--- src/rtl/stopwatch_controller_if.sv ---
// Signal bundle between the stopwatch control FSM and its surroundings
// (100 Hz divider, BCD counter chain, LED display latch, push-buttons).
interface stopwatch_controller_if;
    logic       tick_in;
    logic       at_max;
    logic       btn_start_stop;
    logic       btn_lap_clear;
    logic       tick_en;
    logic       clr;
    logic       hold;
    logic [1:0] state;

    // No valid/ready handshake: tick_in, tick_en and clr are one-cycle
    // strobes that are acted on in the cycle they are high.
    // hold and state are levels.
    modport master (
        input  tick_in,
        input  at_max,
        input  btn_start_stop,
        input  btn_lap_clear,
        output tick_en,
        output clr,
        output hold,
        output state
    );

    modport slave (
        output tick_in,
        output at_max,
        output btn_start_stop,
        output btn_lap_clear,
        input  tick_en,
        input  clr,
        input  hold,
        input  state
    );
endinterface

--- src/rtl/stopwatch_controller.sv ---
// Stopwatch control FSM: synchronizes and debounces two buttons, gates the
// 100 Hz tick into the BCD chain, and drives clear and display lap-hold.
module stopwatch_controller #(
    parameter int DEBOUNCE_CYCLES = 500000
) (
    input  logic                   CLK_50M,
    input  logic                   RST_N,
    stopwatch_controller_if.master bus
);
    typedef enum logic [1:0] {
        S_IDLE = 2'b00,
        S_RUN  = 2'b01,
        S_LAP  = 2'b10,
        S_STOP = 2'b11
    } state_t;

    localparam int            CW       = $clog2(DEBOUNCE_CYCLES);
    localparam logic [CW-1:0] CNT_LAST = CW'(DEBOUNCE_CYCLES - 1);

    // Index 0 is start_stop, index 1 is lap_clear.
    logic [1:0]    btn_raw;
    logic [1:0]    sync1;
    logic [1:0]    sync2;
    logic [1:0]    deb;
    logic [1:0]    deb_d;
    logic [CW-1:0] cnt [2];
    logic [1:0]    press;

    state_t state_q;
    state_t state_d;
    logic   clr_d;
    logic   clr_q;
    logic   hold_q;
    logic   tick_en_q;
    logic   running;

    assign btn_raw = {bus.btn_lap_clear, bus.btn_start_stop};

    always_ff @(posedge CLK_50M) begin
        if (!RST_N) begin
            sync1 <= '0;
            sync2 <= '0;
            deb   <= '0;
            deb_d <= '0;
            for (int i = 0; i < 2; i++) cnt[i] <= '0;
        end else begin
            sync1 <= btn_raw;
            sync2 <= sync1;
            deb_d <= deb;
            // Level is accepted only after DEBOUNCE_CYCLES consecutive disagreeing samples.
            for (int i = 0; i < 2; i++) begin
                if (sync2[i] != deb[i]) begin
                    if (cnt[i] == CNT_LAST) begin
                        deb[i] <= ~deb[i];
                        cnt[i] <= '0;
                    end else begin
                        cnt[i] <= cnt[i] + CW'(1);
                    end
                end else begin
                    cnt[i] <= '0;
                end
            end
        end
    end

    assign press   = deb & ~deb_d;
    assign running = (state_q == S_RUN) || (state_q == S_LAP);

    always_comb begin
        state_d = state_q;
        clr_d   = 1'b0;
        case (state_q)
            S_IDLE: begin
                if (press[0]) begin
                    state_d = S_RUN;
                end else if (press[1]) begin
                    clr_d = 1'b1;
                end
            end
            S_RUN: begin
                // Saturation outranks both buttons so the count never wraps.
                if (bus.at_max || press[0]) begin
                    state_d = S_STOP;
                end else if (press[1]) begin
                    state_d = S_LAP;
                end
            end
            S_LAP: begin
                if (bus.at_max || press[0]) begin
                    state_d = S_STOP;
                end else if (press[1]) begin
                    state_d = S_RUN;
                end
            end
            S_STOP: begin
                if (press[0]) begin
                    state_d = S_RUN;
                end else if (press[1]) begin
                    state_d = S_IDLE;
                    clr_d   = 1'b1;
                end
            end
            default: state_d = S_IDLE;
        endcase
    end

    always_ff @(posedge CLK_50M) begin
        if (!RST_N) begin
            state_q   <= S_IDLE;
            clr_q     <= 1'b0;
            hold_q    <= 1'b0;
            tick_en_q <= 1'b0;
        end else begin
            state_q   <= state_d;
            clr_q     <= clr_d;
            hold_q    <= (state_d == S_LAP);
            tick_en_q <= bus.tick_in & running & ~bus.at_max;
        end
    end

    assign bus.state   = state_q;
    assign bus.clr     = clr_q;
    assign bus.hold    = hold_q;
    assign bus.tick_en = tick_en_q;
endmodule

--- src/flat_wrapper.sv ---
// flat-port wrapper written by rule: the top's interface ports become plain ports
module stopwatch_controller_flat 
#(
    parameter int DEBOUNCE_CYCLES = 500000
)
  (CLK_50M, RST_N, bus_tick_in, bus_at_max, bus_btn_start_stop, bus_btn_lap_clear, bus_tick_en, bus_clr, bus_hold, bus_state);
  stopwatch_controller_if bus_i ();
  input  logic CLK_50M;
  input  logic RST_N;
  input wire logic [$bits(bus_i.tick_in)-1:0] bus_tick_in;
  input wire logic [$bits(bus_i.at_max)-1:0] bus_at_max;
  input wire logic [$bits(bus_i.btn_start_stop)-1:0] bus_btn_start_stop;
  input wire logic [$bits(bus_i.btn_lap_clear)-1:0] bus_btn_lap_clear;
  output wire logic [$bits(bus_i.tick_en)-1:0] bus_tick_en;
  output wire logic [$bits(bus_i.clr)-1:0] bus_clr;
  output wire logic [$bits(bus_i.hold)-1:0] bus_hold;
  output wire logic [$bits(bus_i.state)-1:0] bus_state;
  assign bus_i.tick_in = bus_tick_in;
  assign bus_i.at_max = bus_at_max;
  assign bus_i.btn_start_stop = bus_btn_start_stop;
  assign bus_i.btn_lap_clear = bus_btn_lap_clear;
  assign bus_tick_en = bus_i.tick_en;
  assign bus_clr = bus_i.clr;
  assign bus_hold = bus_i.hold;
  assign bus_state = bus_i.state;
  stopwatch_controller #(.DEBOUNCE_CYCLES(DEBOUNCE_CYCLES)) u_core (.CLK_50M(CLK_50M), .RST_N(RST_N), .bus(bus_i));
endmodule
--- config.mk ---
export PLATFORM = asap7
export DESIGN_NAME = stopwatch_controller_flat
export DESIGN_NICKNAME = d
export VERILOG_FILES = /design/src/rtl/stopwatch_controller_if.sv /design/src/rtl/stopwatch_controller.sv /design/src/flat_wrapper.sv
export SDC_FILE = /design/constraint.sdc
export NUM_CORES = 1
export LEC_CHECK = 0
export BUFFER_PORTS_ARGS = -buffer_cell BUFx2_ASAP7_75t_R
export CAP_MARGIN = 15
export CORE_MARGIN = 1
export CORE_UTILIZATION = 60
export CORNER = BC
export CTS_CLUSTER_DIAMETER = 50
export CTS_CLUSTER_SIZE = 20
export DETAILED_ROUTE_END_ITERATION = 16
export HOLD_SLACK_MARGIN = 15.0
export PLACE_DENSITY_LB_ADDON = 0.25
export SYNTH_ARGS = -nofsm -noshare
export SYNTH_HDL_FRONTEND = slang
export SYNTH_SLANG_ARGS = --single-unit
--- constraint.sdc ---
# times in ps, capacitances in fF
create_clock -name CLK_50M -period 220 [get_ports CLK_50M]
set_clock_uncertainty 5 [all_clocks]
set_input_delay 0 -clock CLK_50M [delete_from_list [all_inputs] [get_ports CLK_50M]]
set_output_delay 0 -clock CLK_50M [all_outputs]
set_load 1 [all_outputs]
==> impl_metrics.json, run 1 <==
{
  "routed_wirelength_um": 541,
  "drt_iter0_drc": 47,
  "die_area_um2": 93.2,
  "pin_count": 11,
  "place_congestion": 0.570,
  "antenna_left": 0,
  "cap_violations": 0,
  "setup_ws_ps": 14.5,
  "pwr-share-seq": 0.626,
  "ys_ff_latch": 51,
  "cp.required_ps": 249,
  "grt_max_degree": 16,
  "hold_depth": 7,
  "htreeDepth": 2,
  "holdCritPathClass": "primary input to flip-flop",
  "root_buffer": "BUFx2",
  "crit_type": "flip-flop to flip-flop",
  "fmax_mhz": 4870,
  "core_area_um2": 57.6,
  "fin_setup_tns_ps": 0,
  "cp-start-kind": "flip-flop",
  "grtUsageTotal": 0.0753,
  "place_ws_ps": 18.1,
  "fin_crit_ps": 206,
  "tightest_slew_ps": 63.5,
  "grt-ovfl-total": 0,
  "power_w": 0.000559,
  "pwr-share-clk": 0.333,
  "switching_share": 0.217,
  "cp_data_arrival_time_ps": 234,
  "hpwlAfterDp_um": 373,
  "fin_hold_ws_ps": 20.8,
  "final_nets": 306,
  "status": "complete, no violations",
  "worstPathMaxFanout": 9,
  "min_period_over_period": 0.934,
  "clkSinkCount": 51,
  "die_h_um": 9.66,
  "dieWidth_um": 9.66,
  "cp-end-kind": "flip-flop",
  "ys_types": 31,
  "final_layout_size_suffix_gt1_frac": 0.352,
  "finalSetupViolCount": 0,
  "n_fill_cell": 281,
  "combinationalPowerShare": 0.040,
  "first_pass_iters": 3,
  "avgRoutedWirePerCell_um": 1.52,
  "start_util": 0.611,
  "p_leak_nw": 24.2,
  "cts_tree": "done",
  "final_cell_mix": "51 x DFFHQNx1, 40 x BUFx2, 27 x INVx1",
  "area_growth_pct": 14.1,
  "grt_pass1_wl_um": 893,
  "async_reset_ff_frac": 0,
  "final_common_cell": "DFFHQNx1",
  "yosys_warnings": 1,
  "avgSynthCellArea_um2": 0.137,
  "p_int_w": 0.000438,
  "syn_inst": 257,
  "diodes": 0,
  "clk_latency_ps": 42,
  "ys.flop_type": "DFFHQNx1",
  "synth_nets": 263,
  "power.density_nw_per_um2": 13900,
  "portBuffers": 10,
  "final_area_um2": 40.1,
  "switchingPower_w": 0.000121,
  "post-cts-setup-buffer-count": 0,
  "post_drt_via_cell_ratio": 6.64,
  "grt_pass1_vias": 2114,
  "synthesis.area_um2": 35.2,
  "drc": 0,
  "synth-seq-area-share": 0.423,
  "finalHoldViolCount": 0,
  "cts_buffers": 5,
  "rsz0062_at_grt": "false",
  "slew_viol_final": 0,
  "slew_headroom": 0.801,
  "ir_drop_mv": 3.85,
  "cts_resized": 0,
  "clkSlewWorstSetupHoldPaths_ps": 34,
  "ff2ff_path_depth": 5,
  "place_area_um2": 37.5,
  "vias": 2371,
  "row_count": 28,
  "cts_buffer_depth": 2
}
-- state kept, by name, summed over array words and instances (netlist names) --
name	count
u_core.cnt	38
u_core.deb_d	2
u_core.bus.hold	1
u_core.sync1	2
u_core.bus.tick_en	1
u_core.sync2	2
u_core.bus.clr	1
u_core.bus.state	2
u_core.deb	2
-- per-layer routing --
layer	track usage	wire length, µm	vias to the layer above
M7	0	0	-
M5	0.0156	9	0
M1	-	-	987
M6	0	0	0
M4	0.0218	37	7
M3	0.157	275	110
M2	0.169	219	1267
-- timing repair --
item / CTS / global route
endpoints found under the hold margin: 16 / 0
endpoints found under the setup margin: 0 / 0
hold buffers: 25 / 0
-- cells in the mapped netlist (3+ instances only) --
| cell | instances | area, µm² |
|---|---|---|
| AND2x2 | 19 | 1.66 |
| AND3x1 | 24 | 2.10 |
| AND4x1 | 6 | 0.612 |
| AND5x1 | 3 | 0.350 |
| AO21x1 | 4 | 0.350 |
| BUFx2 | 6 | 0.437 |
| BUFx6f | 3 | 0.437 |
| DFFHQNx1 | 51 | 14.9 |
| INVx1 | 27 | 1.18 |
| NAND2x1 | 15 | 1.31 |
| NOR2x1 | 8 | 0.700 |
| OA211x2 | 8 | 0.933 |
| OAI21x1 | 15 | 1.75 |
| OR2x2 | 5 | 0.437 |
| OR3x1 | 14 | 1.22 |
| OR4x1 | 12 | 1.22 |
| OR5x1 | 7 | 0.816 |
| XNOR2x2 | 4 | 0.642 |
| XOR2x2 | 9 | 1.44 |
-- final cells by class --
cell class	count	area, µm²	share of cell area
inverter	27	1.18	0.0294
tap	56	1.63	0.0407
clock buffer	7	0.714	0.0178
clock inverter	1	0.0729	0.00182
multi-input combinational	168	18.1	0.450
sequential	51	14.9	0.371
timing repair buffer	47	3.60	0.0897
-- power by group through the flow --
| stage | Sequential, W | Clock (W) | Combinational, W |
|---|---|---|---|
| after floorplan | 0.000364 | 0 | 0.0000105 |
| after global placement | 0.000364 | 0 | 0.0000132 |
| after detailed placement | 0.000364 | 0 | 0.0000133 |
| after CTS | 0.000350 | 0.000189 | 0.0000222 |
| after global routing | 0.000350 | 0.000197 | 0.0000236 |
| final | 0.000350 | 0.000186 | 0.0000226 |
-- cells by family (layout without fill, tap and decap cells) --
group                  count (synthesis)  in the layout  share of synthesized area
buffers and inverters                 38             82                     0.0634
AND/OR/NAND/NOR                      117            117                      0.314
XOR/XNOR                              13             13                     0.0593
flip-flops                            51             51                      0.423
AO/OA/AOI/OAI                         38             38                      0.141
-- final timing paths --
check / startpoint / end / slack (ps)
min: bus_tick_in / u_core.bus.tick_en$_SDFF_PN0_ / 21
max: u_core.cnt[0][0]$_SDFF_PP0_ / u_core.cnt[0][15]$_SDFF_PP0_ / 14
max reg2reg: u_core.cnt[0][0]$_SDFF_PP0_ / u_core.cnt[0][15]$_SDFF_PP0_ / 14
min reg2reg: u_core.sync1[0]$_SDFF_PN0_ / u_core.sync2[0]$_SDFF_PN0_ / 31
-- critical path: stages, from the launching register on --
cell,delay (ps)
DFFHQNx1,55
OR5x1,37
BUFx3,21
OR4x1,35
XOR2x2,28
AND2x2,14
-- per-stage QoR --
step / cells / utilization
after floorplan: 257 / -
after global placement: 324 / 0.652
after detailed placement: 324 / 0.652
after CTS: 357 / 0.697
after global routing: 357 / 0.697
final: 357 / 0.697
No activity file was read; power rests on OpenSTA's default activity.
==> run 2: changes to the inputs <==
--- a/config.mk
+++ b/config.mk
@@ -15,6 +15,7 @@
 export DETAILED_ROUTE_END_ITERATION = 16
 export HOLD_SLACK_MARGIN = 15.0
 export PLACE_DENSITY_LB_ADDON = 0.25
+export RECOVER_POWER = 50
 export SYNTH_ARGS = -nofsm -noshare
 export SYNTH_HDL_FRONTEND = slang
 export SYNTH_SLANG_ARGS = --single-unit
==> impl_metrics.json, run 2 (synthesis gave the netlist of run 1 again) <==
{
  "clkSlewWorstSetupHoldPaths_ps": 34,
  "grt_pass1_vias": 2114,
  "critical_path.max_stage_delay_ps": 55,
  "die_h_um": 9.66,
  "p_leak_nw": 24.0,
  "fin_crit_ps": 209,
  "portBuffers": 10,
  "final_nets": 306,
  "first_pass_iters": 3,
  "root_buffer": "BUFx2",
  "cp_data_arrival_time_ps": 238,
  "clk_latency_ps": 42,
  "power.density_nw_per_um2": 13900,
  "routed_wirelength_um": 540,
  "diodes": 0,
  "antenna_left": 0,
  "rsz0062_at_grt": "false",
  "cap_violations": 0,
  "fin_setup_tns_ps": 0,
  "drc": 0,
  "fin_util": 0.697,
  "cp-end-kind": "flip-flop",
  "cts_resized": 0,
  "postCtsHoldBufs": 25,
  "tightest_slew_ps": 63.5,
  "finalSetupViolCount": 0,
  "largest-register": "u_core.cnt",
  "slew_headroom": 0.801,
  "holdCritPathClass": "primary input to flip-flop",
  "drt_iter0_drc": 51,
  "final_layout_size_suffix_gt1_frac": 0.352,
  "post_drt_via_cell_ratio": 6.64,
  "grt_pass1_wl_um": 893,
  "final_common_cell": "DFFHQNx1",
  "avgRoutedWirePerCell_um": 1.51,
  "slew_viol_final": 0,
  "grt_max_degree": 16,
  "place_ws_ps": 18.1,
  "cts_buffer_depth": 2,
  "place_congestion": 0.570,
  "final_area_um2": 40.1,
  "fmax_mhz": 4780,
  "n_fill_cell": 283,
  "start_util": 0.611,
  "cts_buffers": 5,
  "row_count": 28,
  "worstPathMaxFanout": 9,
  "setup_ws_ps": 11.0,
  "r2r_slack_ps": 11,
  "area_growth_pct": 14.0,
  "htreeDepth": 2,
  "hpwlAfterDp_um": 373,
  "path_cells": "OR5x1 > BUFx2 > OR4x1 > XOR2x2 > AND2x2",
  "status": "complete, no violations",
  "slowest_stage": "DFFHQNx1",
  "cp-start-kind": "flip-flop",
  "ir_drop_mv": 3.85,
  "final_cell_mix": "51 x DFFHQNx1, 43 x BUFx2, 27 x INVx1",
  "grt-ovfl-total": 0,
  "clkSinkCount": 51,
  "core_area_um2": 57.6,
  "rr_startpoint": "u_core.cnt[0][0]$_SDFF_PP0_",
  "vias": 2370,
  "post-cts-setup-buffer-count": 0,
  "pin_count": 11,
  "startpoint": "u_core.cnt[0][0]$_SDFF_PP0_",
  "largest_reg_flops": 38,
  "finalHoldViolCount": 0,
  "power_w": 0.000559,
  "cp.required_ps": 249,
  "hp-start": "bus_tick_in",
  "min_period_over_period": 0.950,
  "crit_type": "flip-flop to flip-flop",
  "place_area_um2": 37.5,
  "dieWidth_um": 9.66,
  "die_area_um2": 93.2,
  "grtUsageTotal": 0.0753,
  "cts_tree": "done"
}
==> run 2: changes by cell type in the layout (fill, tap and decap cells not counted) <==
cell   change
BUFx2      +3
BUFx3      -3
==> run 2: cell type report <==
cell class | instances | area [µm²] | area share
repair buffers | 47 | 3.56 | 0.0887
multi-input cells | 168 | 18.1 | 0.451
well taps | 56 | 1.63 | 0.0407
clock inverters | 1 | 0.0729 | 0.00182
flip-flops and latches | 51 | 14.9 | 0.371
clock buffers | 7 | 0.714 | 0.0178
inverters | 27 | 1.18 | 0.0295
==> run 2: per-stage QoR <==
stage	hold slack, ps	std cells
floorplan	-4.33	257
global placement	7.94	324
detailed placement	8.24	324
CTS	19.7	357
global route	19.3	357
finish	20.8	357
==> run 2: per-layer routing <==
layer / vias up / global-route usage / routed length (µm)
M4: 7 / 0.0218 / 37
M6: 0 / 0 / 0
M2: 1272 / 0.169 / 218
M7: - / 0 / 0
M3: 104 / 0.157 / 274
M1: 987 / - / -
M5: 0 / 0.0156 / 9
==> run 2: power by group <==
group | total [W] | internal [W] | switching (W)
clock | 0.000186 | 0.0000757 | 0.000111
combinational | 0.0000226 | 0.0000133 | 0.00000926
sequential | 0.000350 | 0.000349 | 0.00000126
total | 0.000559 | 0.000438 | 0.000121
==> run 2: worst paths after layout <==
path                                                 endpoint  cells after the start
worst max register to register   u_core.cnt[0][15]$_SDFF_PP0_                      5
worst min register to register     u_core.sync2[0]$_SDFF_PN0_                      1
worst max-delay path             u_core.cnt[0][15]$_SDFF_PP0_                      5
worst min-delay path            u_core.bus.tick_en$_SDFF_PN0_                      7
==> run 2: critical path: cells and delay by family (launching register included) <==
| family | cells | cell delay (ps) |
|---|---|---|
| XOR/XNOR | 1 | 28 |
| AND/OR/NAND/NOR | 3 | 86 |
| flip-flops | 1 | 55 |
| buffers and inverters | 1 | 25 |
==> run 3: changes to the inputs <==
--- a/config.mk
+++ b/config.mk
@@ -5,10 +5,12 @@
 export SDC_FILE = /design/constraint.sdc
 export NUM_CORES = 1
 export LEC_CHECK = 0
+export ABC_AREA = 1
 export BUFFER_PORTS_ARGS = -buffer_cell BUFx2_ASAP7_75t_R
 export CAP_MARGIN = 15
+export CORE_ASPECT_RATIO = 0.9
 export CORE_MARGIN = 1
-export CORE_UTILIZATION = 60
+export CORE_UTILIZATION = 62
 export CORNER = BC
 export CTS_CLUSTER_DIAMETER = 50
 export CTS_CLUSTER_SIZE = 20
==> impl_metrics.json, run 3 <==
{
  "cts_buffer_depth": 2,
  "cp.required_ps": 248,
  "r2r_slack_ps": 24,
  "root_buffer": "BUFx2",
  "hold-path-endpoint": "u_core.deb[0]$_SDFFE_PN0P_",
  "hpwlAfterDp_um": 403,
  "dieWidth_um": 10.6,
  "hp-start": "RST_N",
  "cts_resized": 0,
  "clkSlewWorstSetupHoldPaths_ps": 32,
  "netlist.area_leader.share": 0.360,
  "post_drt_via_cell_ratio": 5.74,
  "hold_depth": 7,
  "async_reset_ff_frac": 0,
  "drc": 0,
  "ys.flop_type": "DFFHQNx1",
  "rr_startpoint": "u_core.cnt[0][0]$_SDFF_PP0_",
  "routed_wirelength_um": 533,
  "final_layout_size_suffix_gt1_frac": 0.287,
  "p_leak_nw": 27.4,
  "syn_inst": 327,
  "finalHoldViolCount": 0,
  "drt_iter0_drc": 32,
  "cts_tree": "done",
  "pin_count": 11,
  "synthesis.area_um2": 41.3,
  "rr_endpoint": "u_core.cnt[0][14]$_SDFF_PP0_",
  "cap_violations": 0,
  "place_congestion": 0.541,
  "start_util": 0.641,
  "fin_crit_ps": 196,
  "synthMostInstantiatedCell": "NOR2x1",
  "synth-seq-area-share": 0.360,
  "fin_setup_tns_ps": 0,
  "slew_headroom": 0.806,
  "core_area_um2": 64.5,
  "area_growth_pct": 11.3,
  "final_cell_mix": "53 x NOR2x1, 51 x DFFHQNx1, 50 x NAND2x1",
  "cp-end-kind": "flip-flop",
  "largest-register": "u_core.cnt",
  "grt-ovfl-total": 0,
  "rsz0062_at_grt": "false",
  "holdCritPathClass": "primary input to flip-flop",
  "fin_util": 0.714,
  "grt_max_degree": 16,
  "vias": 2440,
  "avgRoutedWirePerCell_um": 1.25,
  "ys_ff_latch": 51,
  "slowest_stage": "DFFHQNx1",
  "ff2ff_path_depth": 6,
  "path_cells": "NOR2x2 > NAND2x2 > NOR2x1 > NAND3x1 > XNOR2x2 > NOR2x1",
  "clkSinkCount": 51,
  "slew_viol_final": 0,
  "worstPathMaxFanout": 6,
  "power.density_nw_per_um2": 11300,
  "min_period_over_period": 0.891,
  "cts_buffers": 5,
  "clk_latency_ps": 41,
  "final_nets": 375,
  "grt_pass1_vias": 2327,
  "cpMostUsedCell": "NOR2x1",
  "synth.area.top_cells": "DFFHQNx1 36%, NOR2x1 11%, NAND2x1 11%",
  "die_h_um": 9.75,
  "cp-start-kind": "flip-flop",
  "ir_drop_mv": 3.58,
  "synth_top_cell_by_area": "DFFHQNx1",
  "crit_type": "flip-flop to flip-flop",
  "antenna_left": 0,
  "grt_pass1_wl_um": 926,
  "diodes": 0,
  "ys_types": 24,
  "grtUsageTotal": 0.0679,
  "first_pass_iters": 3,
  "largest_reg_flops": 38,
  "fmax_mhz": 5100,
  "critical_path.max_stage_delay_ps": 54,
  "tightest_slew_ps": 62.1,
  "status": "complete, no violations",
  "row_count": 28,
  "finalSetupViolCount": 0,
  "synth_common_cells": "53 x NOR2x1, 51 x DFFHQNx1, 50 x NAND2x1",
  "synth_nets": 333,
  "die_area_um2": 103,
  "portBuffers": 10,
  "final_common_cell": "NOR2x1",
  "htreeDepth": 2,
  "yosys_warnings": 1,
  "avgSynthCellArea_um2": 0.126,
  "cp_data_arrival_time_ps": 224
}
run 3: cell count changes after synthesis, moves of 8 or more:
| cell | change |
|---|---|
| NOR2x1 | +45 |
| NAND2x1 | +35 |
| INVx1 | +21 |
| AND3x1 | -19 |
| OR3x1 | -14 |
| AOI21x1 | +12 |
| OR4x1 | -12 |
| NAND3x1 | +11 |
| AND2x2 | +8 |
| OA211x2 | -8 |
run 3: worst max path at each step:
stage                                start                      endpoint
2_1_floorplan  u_core.cnt[0][0]$_SDFF_PP0_  u_core.cnt[0][13]$_SDFF_PP0_
3_3_place_gp   u_core.cnt[0][0]$_SDFF_PP0_  u_core.cnt[0][14]$_SDFF_PP0_
3_5_place_dp   u_core.cnt[0][0]$_SDFF_PP0_  u_core.cnt[0][14]$_SDFF_PP0_
4_1_cts        u_core.cnt[0][0]$_SDFF_PP0_  u_core.cnt[0][14]$_SDFF_PP0_
5_1_grt        u_core.cnt[0][0]$_SDFF_PP0_  u_core.cnt[0][14]$_SDFF_PP0_
6_report       u_core.cnt[0][0]$_SDFF_PP0_  u_core.cnt[0][14]$_SDFF_PP0_
run 3: worst max-delay path: cells and delay by family (launching register included):
kind / cells / cell delay (ps)
AND/OR/NAND/NOR: 5 / 99
flip-flops: 1 / 54
XOR/XNOR: 1 / 29
run 3: stage by stage:
step           power, W  setup WS [ps]  instances  hold WS (ps)  instance area, µm²
2_1_floorplan  0.000375           30.4        327         -3.98                41.3
3_3_place_gp   0.000378           26.1        392          8.60                43.6
3_5_place_dp   0.000378           22.9        392          8.73                43.6
4_1_cts        0.000522           23.0        425          19.9                46.0
5_1_grt        0.000533           16.2        425          20.7                46.0
6_report       0.000519           24.0        425          21.7                46.0
run 3: cell type report:
cell class | instances | area [µm²]
multi-input cells | 222 | 23.9
fillers | 349 | 18.5
flip-flops and latches | 51 | 14.9
repair buffers | 38 | 2.86
inverters | 51 | 2.26
well taps | 56 | 1.63
clock buffers | 6 | 0.437
clock inverters | 1 | 0.0729
run 3: logic make-up (layout without fill, tap and decap cells):
family                 Yosys count  count (layout)  synth area share
XOR/XNOR                        17              17            0.0659
AO/OA/AOI/OAI                   38              38             0.103
flip-flops                      51              51             0.360
AND/OR/NAND/NOR                167             167             0.409
buffers and inverters           54              96            0.0624
run 3: timing repair:
action / CTS / global route
hold buffers: 26 / 0
setup buffers: 0 / 0
hold endpoints to repair: 18 / 0
run 3: metal layers:
metal / GRT usage / up-vias / wire length [µm]
M7: 0 / - / 0
M1: - / 1081 / -
M6: 0 / 0 / 0
M3: 0.139 / 48 / 260
M2: 0.155 / 1304 / 238
M5: 0.0148 / 0 / 8
M4: 0.0202 / 7 / 26
run 3: report_power, final:
| group | internal [W] | switching, W | leakage [nW] |
|---|---|---|---|
| combinational | 0.0000124 | 0.0000106 | 18.7 |
| clock | 0.0000395 | 0.000106 | 0.310 |
| sequential | 0.000349 | 0.00000139 | 8.40 |
